[src/rtl/disp_mux_capture.sv]
// Receive end of a 3-digit multiplexed seven-segment bus: rebuilds committed digits from ss/en.
// Commit lands one cycle after the sample; no backpressure, ss/en are free-running inputs.
module disp_mux_capture #(
  parameter int SETTLE_CYCLES  = 8,
  parameter int STABLE_SCANS   = 4,
  parameter int TIMEOUT_CYCLES = 2000000
) (
  input  logic       clk,
  input  logic       reset,
  input  logic [7:0] ss,
  input  logic [2:0] en,
  output logic [4:0] hex2,
  output logic [4:0] hex1,
  output logic [4:0] hex0,
  output logic [2:0] dp,
  output logic [2:0] valid,
  output logic       update,
  output logic       glyph_err,
  output logic       en_err
);

  localparam int SW = $clog2(SETTLE_CYCLES + 1);
  localparam int CW = $clog2(STABLE_SCANS + 1);
  localparam int TW = $clog2(TIMEOUT_CYCLES + 1);
  localparam logic [4:0] BLANK = 5'b10000;

  // Returns {decodable, blank, hex[3:0]} for a lit-segment pattern (bit0=a .. bit6=g).
  function automatic logic [5:0] decode(input logic [6:0] seg);
    logic [5:0] r;
    case (seg)
      7'h3F:   r = 6'b1_00000;
      7'h06:   r = 6'b1_00001;
      7'h5B:   r = 6'b1_00010;
      7'h4F:   r = 6'b1_00011;
      7'h66:   r = 6'b1_00100;
      7'h6D:   r = 6'b1_00101;
      7'h7D:   r = 6'b1_00110;
      7'h07:   r = 6'b1_00111;
      7'h7F:   r = 6'b1_01000;
      7'h6F:   r = 6'b1_01001;
      7'h77:   r = 6'b1_01010;
      7'h7C:   r = 6'b1_01011;
      7'h39:   r = 6'b1_01100;
      7'h5E:   r = 6'b1_01101;
      7'h79:   r = 6'b1_01110;
      7'h71:   r = 6'b1_01111;
      7'h00:   r = 6'b1_10000;
      default: r = 6'b0_00000;
    endcase
    return r;
  endfunction

  logic [2:0]          en_prev_q;
  logic [SW-1:0]       settle_q,  settle_d;
  logic [2:0][4:0]     cand_q,    cand_d;
  logic [2:0]          cand_dp_q, cand_dp_d;
  logic [2:0][CW-1:0]  cnt_q,     cnt_d;
  logic [2:0][TW-1:0]  to_q,      to_d;
  logic [2:0][4:0]     hex_q,     hex_d;
  logic [2:0]          dp_q,      dp_d;
  logic [2:0]          valid_q,   valid_d;
  logic                update_q,  update_d;
  logic                glyph_q,   glyph_d;
  logic                en_err_q,  en_err_d;

  logic       same_en;
  logic       one_low;
  logic       multi_low;
  logic       sample;
  logic [5:0] dec;
  logic       glyph_ok;
  logic [4:0] samp_glyph;
  logic       samp_dp;

  always_comb begin
    same_en    = (en == en_prev_q);
    one_low    = (en == 3'b110) || (en == 3'b101) || (en == 3'b011);
    multi_low  = !one_low && (en != 3'b111);
    dec        = decode(~ss[6:0]);
    glyph_ok   = dec[5];
    samp_glyph = dec[4:0];
    samp_dp    = ~ss[7];

    settle_d = '0;
    if (same_en && one_low) begin
      if (settle_q != SW'(SETTLE_CYCLES)) settle_d = settle_q + SW'(1);
      else                                settle_d = settle_q;
    end
    // Sample on the edge where the counter steps onto SETTLE_CYCLES, so it fires once per select.
    sample = same_en && one_low && (settle_q == SW'(SETTLE_CYCLES - 1));

    cand_d    = cand_q;
    cand_dp_d = cand_dp_q;
    cnt_d     = cnt_q;
    to_d      = to_q;
    hex_d     = hex_q;
    dp_d      = dp_q;
    valid_d   = valid_q;
    update_d  = 1'b0;
    glyph_d   = sample && !glyph_ok;
    en_err_d  = multi_low && !same_en;

    for (int n = 0; n < 3; n++) begin
      if (to_q[n] != TW'(TIMEOUT_CYCLES)) to_d[n] = to_q[n] + TW'(1);
      if (sample && !en[n]) begin
        if (glyph_ok) begin
          to_d[n] = '0;
          if (samp_glyph == cand_q[n] && samp_dp == cand_dp_q[n]) begin
            if (cnt_q[n] != CW'(STABLE_SCANS)) cnt_d[n] = cnt_q[n] + CW'(1);
          end else begin
            cand_d[n]    = samp_glyph;
            cand_dp_d[n] = samp_dp;
            cnt_d[n]     = CW'(1);
          end
          // A saturated count re-commits on every matching sample, which also revives a timed-out digit.
          if (cnt_d[n] == CW'(STABLE_SCANS)) begin
            if (!valid_q[n] || hex_q[n] != cand_d[n] || dp_q[n] != cand_dp_d[n]) update_d = 1'b1;
            hex_d[n]   = cand_d[n];
            dp_d[n]    = cand_dp_d[n];
            valid_d[n] = 1'b1;
          end
        end else begin
          cnt_d[n] = '0;
        end
      end
      if (to_d[n] == TW'(TIMEOUT_CYCLES)) valid_d[n] = 1'b0;
    end
  end

  always_ff @(posedge clk) begin
    if (reset) begin
      en_prev_q <= 3'b111;
      settle_q  <= '0;
      cand_q    <= {3{BLANK}};
      cand_dp_q <= '0;
      cnt_q     <= '0;
      to_q      <= '0;
      hex_q     <= {3{BLANK}};
      dp_q      <= '0;
      valid_q   <= '0;
      update_q  <= 1'b0;
      glyph_q   <= 1'b0;
      en_err_q  <= 1'b0;
    end else begin
      en_prev_q <= en;
      settle_q  <= settle_d;
      cand_q    <= cand_d;
      cand_dp_q <= cand_dp_d;
      cnt_q     <= cnt_d;
      to_q      <= to_d;
      hex_q     <= hex_d;
      dp_q      <= dp_d;
      valid_q   <= valid_d;
      update_q  <= update_d;
      glyph_q   <= glyph_d;
      en_err_q  <= en_err_d;
    end
  end

  assign hex0      = hex_q[0];
  assign hex1      = hex_q[1];
  assign hex2      = hex_q[2];
  assign dp        = dp_q;
  assign valid     = valid_q;
  assign update    = update_q;
  assign glyph_err = glyph_q;
  assign en_err    = en_err_q;

endmodule
[config.mk]
export PLATFORM = ihp-sg13g2
export DESIGN_NAME = disp_mux_capture
export DESIGN_NICKNAME = d
export VERILOG_FILES = /design/src/rtl/disp_mux_capture.sv
export SDC_FILE = /design/constraint.sdc
export NUM_CORES = 1
export LEC_CHECK = 0
export ABC_AREA = 1
export BUFFER_PORTS_ARGS = -buffer_cell sg13g2_buf_2
export CAP_MARGIN = 20
export CELL_PAD_IN_SITES_DETAIL_PLACEMENT = 0
export CELL_PAD_IN_SITES_GLOBAL_PLACEMENT = 2
export CORE_MARGIN = 20
export CORE_UTILIZATION = 40
export DETAILED_ROUTE_END_ITERATION = 8
export GPL_TIMING_DRIVEN = 1
export PLACE_DENSITY_LB_ADDON = 0.05
export SLEW_MARGIN = 20
export SYNTH_ARGS = -nofsm -noshare
export SYNTH_HDL_FRONTEND = slang
export SYNTH_SLANG_ARGS = --single-unit
export TNS_END_PERCENT = 50
[constraint.sdc]
create_clock -name clk -period 2.38 [get_ports clk]
set_input_delay 0 -clock clk [delete_from_list [all_inputs] [get_ports clk]]
set_output_delay 0 -clock clk [all_outputs]
set_load 0.05 [all_outputs]
==> results of run 1 <==
==> flip-flops by register name, indices dropped and copies added, names as in the netlist <==
name and cells:
dp 3, en_prev_q 3, update 1, to_q 63, valid 3, cand_dp_q 3
cnt_q 9, glyph_err 1, hex2 5, hex1 5, hex0 5, en_err 1
cand_q 15, settle_q 4
==> metrics by stage <==
stage | util | cells
after detailed placement | 0.452 | 1003
after CTS | 0.507 | 1064
after global routing | 0.511 | 1075
after floorplan | - | 955
final | 0.511 | 1075
after global placement | 0.452 | 1003
==> worst max-delay path, cell delays in order (launching register included) <==
cell and delay [ns]:
dfrbpq_1 0.22, nand2_2 0.09, nor2_2 0.09, nand3_1 0.09, buf_4 0.10, nor2_2 0.07
nand2_2 0.09, nor3_2 0.14, nand4_1 0.15, buf_2 0.12, nor3_2 0.14, nand3_1 0.21
nor2_2 0.11, nand2_1 0.10, xnor2_1 0.14, nor3_1 0.17, nor2b_1 0.06
==> cells in the final DEF (no fill, tap or decap), types with 5 or more instances in the layout <==
master         Yosys  layout
tiehi              1     121
dlygate4sd3_1      0       5
nor4_1             9       9
nor3_1            61      60
xnor2_1           38      38
buf_16             0      16
nand2_2            6       6
and2_1            11      11
inv_1            107     114
nor2_2             8       8
xor2_1            17      17
nor2b_1           27      27
and3_1             5       5
nand4_1           22      22
o21ai_1           39      39
nor2_1           101     101
nand2_1           92      92
nand3_1           47      47
buf_1             17      46
buf_8              0      33
dfrbpq_1         121     121
buf_2             10      39
nand2b_1          16      16
a21oi_1           64      64
==> kinds of logic (layout without fill, tap and decap cells) <==
logic type,count (synthesis),after routing,share of synthesized area
buffers and inverters,135,255,0.0667
other,1,121,0.000600
DFF,121,121,0.490
AOI/OAI and AO/OA,110,110,0.0847
and+or+nand+nor,413,413,0.292
xor gates and xnor gates,55,55,0.0660
==> power breakdown <==
part / switching, mW / total, mW / internal, mW
Clock: 0.776 / 2.77 / 2.00
Combinational: 0.104 / 0.152 / 0.0479
Sequential: 0.00791 / 2.76 / 2.76
Total: 0.888 / 5.69 / 4.80
==> timing repair <==
item	CTS	global route
resized for setup	0	1
hold buffers	5	0
setup endpoints to repair	0	4
endpoints found under the hold margin	15	0
setup buffers	0	11
==> final timing paths <==
check / start / end / slack [ns] / cells after the start
max: to_q[43] / valid[2] / 0.18 / 16
min: en[0] / en_prev_q[0] / 0.21 / 3
max reg2reg: to_q[43] / valid[2] / 0.18 / 16
min reg2reg: to_q[32] / to_q[32] / 0.29 / 2
==> layer usage <==
layer / share of wire / global-route usage / up-vias / wire length [um]
Metal1: - / - / 3168 / -
Metal2: 0.55 / 0.170 / 2568 / 12300
Metal3: 0.44 / 0.110 / 46 / 9770
Metal4: 0.014 / 0.00166 / 0 / 323
Metal5: 0 / 0 / - / 0
==> final cells by class <==
| type | count | share of cell area |
|---|---|---|
| flip-flops and latches | 121 | 0.393 |
| multi-input cells | 578 | 0.356 |
| clock buffers | 49 | 0.0997 |
| tie cells | 121 | 0.0582 |
| repair buffers | 91 | 0.0519 |
| inverters | 108 | 0.0393 |
| clock inverters | 7 | 0.00252 |
==> flow_summary.toml, run 1 <==
[status]
status = "finished, violations left"
violations = "fanout limit"

[timing]
period_needed_ns = 2.20
slew_headroom = 0.858
tns_ns = 0
layout_setup_ws_ns = 0.180
worst_pin_slew_ns = 0.355
finalHoldViolCount = 0
period_share = 0.924
final_max_slew_viol_count = 0
drv_fanout = 1
holdWs_ns = 0.213
fin_skew_ns = 0.00549
clock.fmax_mhz = 455
setup_viol = 0

[clock_tree]
clock_latency_ns = 0.37
htree_levels = 5
numCtsBuffers = 49
clockBufferDepth = 3
clk_pin_slew_worst_paths_ns = 0.02
clock-sinks = 121
cts_tree = "built"
root_buffer = "buf_8"

[floorplanning]
initial_core_util = 0.410
io_pins = 37
core-area_um2 = 29600
fp.dieW_um = 214
die_area_um2 = 45800
taps = 0
rows = 45
die_y_um = 214

[synthesis]
yosys_warnings = 1
synth_area_leaders = "dfrbpq_1, nor2_1, nand2_1, inv_1, a21oi_1"
avgSynthCellArea_um2 = 14.5
yosysTopAreaCell = "dfrbpq_1"
synth_area_um2 = 12100
yosysTopAreaCellShare = 0.490
synthTopCellsByCount = "dfrbpq_1, inv_1, nor2_1"
synthCells = 835
yosysUniqueCellTypes = 30
synth_flop_cell = "dfrbpq_1"
ys_ff_latch = 121
synthMostInstantiatedCell = "dfrbpq_1"
ys_seq_area_frac = 0.490

[min_path]
min_path_type = "in -> reg"

[critical_path]
critical_path_peak_fanout = 4
required_ns = 2.63
critical_path_arrival_ns = 2.45
cp-start-kind = "flip-flop"
crit_path_end_kind = "flip-flop"
critical_path_class = "reg -> reg"

[grt]
grt_max_degree = 17
grtUsageTotal = 0.0689
antenna_found_initial = 0
grt_first_pass_wirelength_um = 36800
grt_pass1_vias = 6116
gr-total-overflow = 0

[layout]
areaGrowthSynthToFinish_pct = 24.7
nets = 1083
layout-drive-gt1-share = 0.101
final_cell_area_um2 = 15100
seq_area_um2 = 5930
multi_input_area_um2 = 5370
diodes = 0
fill_cells = 1769

[placed_design]
place_congestion = 0.501
io_buffers = 36
hpwl_um = 17300
pre_cts_slack_ns = 0.117
placed_cell_area_um2 = 13400

[drt]
totalWireLength_um = 22400
drc = 0
wl_per_cell_um = 20.8
first_iter_violations = 168
firstDrtPassIters = 4
postRouteAntennaNets = 0
viasPerCell = 5.38
vias = 5782

[power]
power.density_nw_per_um2 = 377
power.total_mw = 5.69
peakVddDrop_uv = 6540
p_leak_nw = 970

[flow_run]
max-cap-violations = 0
Note: power is estimated with default switching activity, not from simulation.
==> run 2, diff against run 1 <==
--- a/config.mk
+++ b/config.mk
@@ -11,7 +11,7 @@
 export CELL_PAD_IN_SITES_DETAIL_PLACEMENT = 0
 export CELL_PAD_IN_SITES_GLOBAL_PLACEMENT = 2
 export CORE_MARGIN = 20
-export CORE_UTILIZATION = 40
+export CORE_UTILIZATION = 36
 export DETAILED_ROUTE_END_ITERATION = 8
 export GPL_TIMING_DRIVEN = 1
 export PLACE_DENSITY_LB_ADDON = 0.05
==> constraint.sdc (replaced) <==
create_clock -name clk -period 1.85 [get_ports clk]
set_input_delay 0 -clock clk [delete_from_list [all_inputs] [get_ports clk]]
set_output_delay 0 -clock clk [all_outputs]
set_load 0.05 [all_outputs]
==> run 2 against run 1 <==
  * The flow still finishes with violations (fanout limit)
  * Via count grew 4.2%
  * Combinational power increased by 39%
  * Largest power group unchanged
  * Sequential share of layout area is 1.7 points lower
==> flow_summary.toml, run 2 (synthesis results as in run 1) <==
[status]
status = "finished, violations left"
violations = "fanout limit"

[power]
switching_power_mw = 1.19
cellInternalPower_mw = 6.19
p_seq_frac = 0.482
power.total_mw = 7.38
p_comb_frac = 0.029
p_sw_frac = 0.161
clockPowerShare = 0.489
p_leak_nw = 1120
power.density_nw_per_um2 = 467
peakVddDrop_uv = 6370

[timing]
finalHoldViolCount = 0
worst_pin_slew_ns = 0.286
period_share = 0.956
clock.fmax_mhz = 565
fin_skew_ns = 0.00432
tns_ns = 0
final_max_slew_viol_count = 0
grt_setup_unrepaired = "yes"
setup_viol = 0
drv_fanout = 1
period_needed_ns = 1.77
slew_headroom = 0.886

[clock_tree]
clock_latency_ns = 0.37
root_buffer = "buf_8"
numCtsBuffers = 49
htree_levels = 5
clock-sinks = 121
cts_tree = "built"
clk_pin_slew_worst_paths_ns = 0.02
clockBufferDepth = 3

[critical_path]
critical_path_class = "reg -> reg"
critical_path_arrival_ns = 2.01
critical_path_peak_fanout = 4
crit_path_end_kind = "flip-flop"
cp-start-kind = "flip-flop"
required_ns = 2.09

[floorplanning]
rows = 47
initial_core_util = 0.373
core-area_um2 = 32500
fp.dieW_um = 223
taps = 0
die_area_um2 = 49900
io_pins = 37
die_y_um = 223

[layout]
diodes = 0
final_cell_mix = "tiehi, dfrbpq_1, inv_1, buf_1, nor2_1"
reg_top3 = "to_q (63), cand_q (15), cnt_q (9)"
largest_reg_flops = 63
fill_cells = 1973
areaGrowthSynthToFinish_pct = 30.5
final_cell_area_um2 = 15800
top_register = "to_q"
nets = 1149
fin_util = 0.486
instances_no_fill = 1141
final_common_cell = "tiehi"
layout-drive-gt1-share = 0.137

[drt]
drc = 0
viasPerCell = 5.28
postRouteAntennaNets = 0
wl_per_cell_um = 20.9
vias = 6024
first_iter_violations = 239
totalWireLength_um = 23800
firstDrtPassIters = 4

[grt]
metal3_usage = 0.104
grtUsageTotal = 0.0641
grt_max_degree = 17
antenna_found_initial = 0
grt.busiest_layer = "Metal2"
grt_use_metal2 = 0.158
grt_pass1_vias = 6287
grt_first_pass_wirelength_um = 38200
gr-total-overflow = 0
grtUsagemetal4 = 0

[placed_design]
io_buffers = 36
dp_cells = 1051
placed_cell_area_um2 = 13800
place_congestion = 0.481
hpwl_um = 18100

[min_path]
min_path_type = "in -> reg"

[flow_run]
max-cap-violations = 0
==> run 2: area by class of cell <==
| cell class | instances | area, um^2 | area share |
|---|---|---|---|
| Clock buffer | 49 | 1500 | 0.0952 |
| Clock inverter | 7 | 38.1 | 0.00241 |
| Inverter | 108 | 599 | 0.0379 |
| Multi-Input combinational cell | 578 | 5520 | 0.350 |
| Sequential cell | 121 | 5940 | 0.376 |
| Tie cell | 121 | 878 | 0.0556 |
| Timing Repair Buffer | 157 | 1310 | 0.0830 |
==> run 2: path summary, 6_finish.rpt <==
check | from | end | slack, ns | depth (start not counted)
worst min-delay path | reset | to_q[47] | 0.18 | 3
worst max-delay path | to_q[21] | to_q[41] | 0.08 | 17
worst min register to register | settle_q[0] | settle_q[0] | 0.28 | 1
worst max register to register | to_q[21] | to_q[41] | 0.08 | 17
==> run 2: metal layers <==
layer   up-vias  wire, um  part of all wire
Metal1     3308         -                 -
Metal2     2633     12900              0.54
Metal3       79     10400              0.44
Metal4        4       415             0.017
Metal5        -        23           0.00097
==> run 2: power groups by stage <==
stage	combinational, mW	clock, mW	sequential [mW]
2_1_floorplan	0.129	0	3.58
3_3_place_gp	0.200	0	3.58
3_5_place_dp	0.200	0	3.58
4_1_cts	0.208	3.67	3.55
5_1_grt	0.242	3.81	3.56
6_report	0.212	3.61	3.56
==> run 2: per-stage QoR <==
stage | setup slack (ns) | hold WS [ns]
floorplan | 0.0545 | 0.0968
global placement | -0.0809 | 0.193
detailed placement | -0.0429 | 0.189
CTS | 0.0107 | 0.156
global route | -0.0871 | 0.165
finish | 0.0815 | 0.184
==> run 2: repair_timing <==
action | 4_1_cts | 5_1_grt
gates resized for setup | 2 | 40
hold buffers | 5 | 0
hold endpoints to repair | 19 | 0
pin swaps | 0 | 34
setup buffers | 0 | 29
endpoints found under the setup margin | 10 | 43
cloned | 0 | 0
==> run 2: critical path: stages, from the launching register on <==
cell and delay [ns]:
dfrbpq_2 0.19, nand2_2 0.08, inv_4 0.03, nand2_2 0.05, nor2b_2 0.06, nand3_1 0.11
nor2_2 0.08, nand3_1 0.11, nor2_2 0.09, nand2_2 0.06, nor2_2 0.07, nand3_1 0.11
nor2_2 0.09, nand3_1 0.16, nor2_2 0.13, nand2_2 0.07, buf_1 0.08, a21oi_1 0.06
==> run 3, diff against run 2 <==
==> constraint.sdc (replaced) <==
create_clock -name clk -period 1.46 [get_ports clk]
set_input_delay 0 -clock clk [delete_from_list [all_inputs] [get_ports clk]]
set_output_delay 0 -clock clk [all_outputs]
set_load 0.05 [all_outputs]
==> run 3 against run 2 <==
  * The run ends with fanout limit, setup timing unresolved
  * Final cell count is 20% higher
  * Worst hold slack worse by 0.057 ns
  * Design area is 15% higher
  * Die area stayed put
  * Critical endpoint unchanged
  * Via count is 13% higher
  * Non-clock buffer count is 224 higher
  * Setup slack worse by 0.35 ns
  * Maximum frequency is 2.3% higher
  * Clock power is 27% higher
  * First-iteration DRC count is 10% higher
  * Combinational power is 57% higher
==> flow_summary.toml, run 3 (synthesis results as in run 1) <==
[timing]
layout_setup_ws_ns = -0.269
tns_ns = -9.69
drv_fanout = 1
grt_setup_unrepaired = "yes"
fin_skew_ns = 0.00606
period_share = 1.18
finalHoldViolCount = 0
clock.fmax_mhz = 578
slew_headroom = 0.899
period_needed_ns = 1.73
final_max_slew_viol_count = 0
worst_pin_slew_ns = 0.253
setup_viol = 79

[grt]
antenna_found_initial = 0
grtUsageTotal = 0.0698
grt_first_pass_wirelength_um = 42300
grt_pass1_vias = 7130
grt_max_degree = 17
gr-total-overflow = 0

[power]
p_seq_frac = 0.479
p_comb_frac = 0.035
peakVddDrop_uv = 6570
cellInternalPower_mw = 7.89
switching_power_mw = 1.53
power.density_nw_per_um2 = 517
p_leak_nw = 992
clockPowerShare = 0.486
p_sw_frac = 0.162

[critical_path]
critical_path_arrival_ns = 1.97
crit_path_end_kind = "flip-flop"
critical_path_peak_fanout = 3
required_ns = 1.70
critical_path_class = "reg -> reg"
cp-start-kind = "flip-flop"

[drt]
firstDrtPassIters = 4
totalWireLength_um = 25800
drc = 0
viasPerCell = 4.99
postRouteAntennaNets = 0
first_iter_violations = 263
vias = 6815
wl_per_cell_um = 18.9

[layout]
fin_util = 0.561
layout-drive-gt1-share = 0.190
final_cell_area_um2 = 18200
reg_top3 = "to_q (63), cand_q (15), cnt_q (9)"
nets = 1373
final_cell_mix = "buf_1, tiehi, dfrbpq_1, inv_1, nor2_1"
areaGrowthSynthToFinish_pct = 50.5
instances_no_fill = 1366
diodes = 0
largest_reg_flops = 63
top_register = "to_q"
final_common_cell = "buf_1"

[clock_tree]
numCtsBuffers = 49
htree_levels = 5
clock_latency_ns = 0.36
clock-sinks = 121
clk_pin_slew_worst_paths_ns = 0.02
cts_tree = "built"
root_buffer = "buf_8"
clockBufferDepth = 3

[floorplanning]
die_y_um = 223
io_pins = 37
rows = 47
core-area_um2 = 32500
fp.dieW_um = 223
die_area_um2 = 49900
taps = 0
initial_core_util = 0.373

[flow_run]
max-cap-violations = 0

[status]
status = "finished, violations left"
violations = "fanout limit, setup timing"

[min_path]
min_path_type = "in -> reg"

[placed_design]
placed_cell_area_um2 = 15300
place_congestion = 0.490
io_buffers = 36
dp_cells = 1246
hpwl_um = 19500
[run 3: layout make-up]
type / instances / area, um^2
clock buffers: 50 / 1510
clock inverters: 7 / 38.1
fillers: 1863 / 14300
inverters: 108 / 631
multi-input cells: 578 / 5780
flip-flops and latches: 121 / 5940
tie cells: 121 / 878
repair buffers: 381 / 3430
[run 3: timing repair]
item                                    in CTS  in global routing
endpoints found under the setup margin      93                110
hold buffers                                 6                  0
hold endpoints to repair                    12                  0
pin swaps                                   26                 30
resized for setup                           62                 79
setup buffers                               59                 21
[run 3: path summary, 6_finish.rpt]
| kind | slack [ns] | endpoint | cells past startpoint | start |
|---|---|---|---|---|
| max | -0.27 | to_q[41] | 17 | to_q[21] |
| min | 0.13 | cand_q[13] | 6 | en[2] |
| max reg2reg | -0.27 | to_q[41] | 17 | to_q[21] |
| min reg2reg | 0.30 | cand_q[8] | 2 | cand_q[8] |
[run 3: critical path, cell delays in order, from the launching register on]
cell and delay (ns):
dfrbpq_2 0.19, nand2_2 0.07, inv_4 0.03, nand2_2 0.05
nor2b_2 0.07, nand3_1 0.14, nor2_2 0.08, nand3_1 0.11
nor2_2 0.08, nand2_2 0.06, nor2_2 0.06, nand3_1 0.11
nor2_2 0.08, nand3_1 0.15, nor2_2 0.11, nand2_2 0.07
o21ai_1 0.09, a21oi_1 0.04
[run 3: layer usage]
metal / track usage / routed length [um] / up-vias
Metal1: - / - / 3759
Metal2: 0.180 / 14500 / 2943
Metal3: 0.107 / 10800 / 107
Metal4: 0.000610 / 480 / 6
Metal5: 0 / 13 / -
[run 3: metrics by stage]
stage                     setup slack [ns]  hold slack (ns)  total power [mW]
after global placement              -0.342            0.183              4.82
after floorplan                     -0.325           0.0968              4.71
after CTS                           -0.253            0.105              9.46
after detailed placement            -0.398            0.189              4.83
final                               -0.269            0.127              9.42
after global routing                -0.475            0.153              9.71
[run 3: power by group through the flow]
stage	Clock (mW)	Sequential, mW	Combinational [mW]
6_report	4.58	4.51	0.332
5_1_grt	4.82	4.51	0.377
4_1_cts	4.64	4.51	0.318
3_5_place_dp	0	4.54	0.291
3_3_place_gp	0	4.54	0.288
2_1_floorplan	0	4.54	0.169
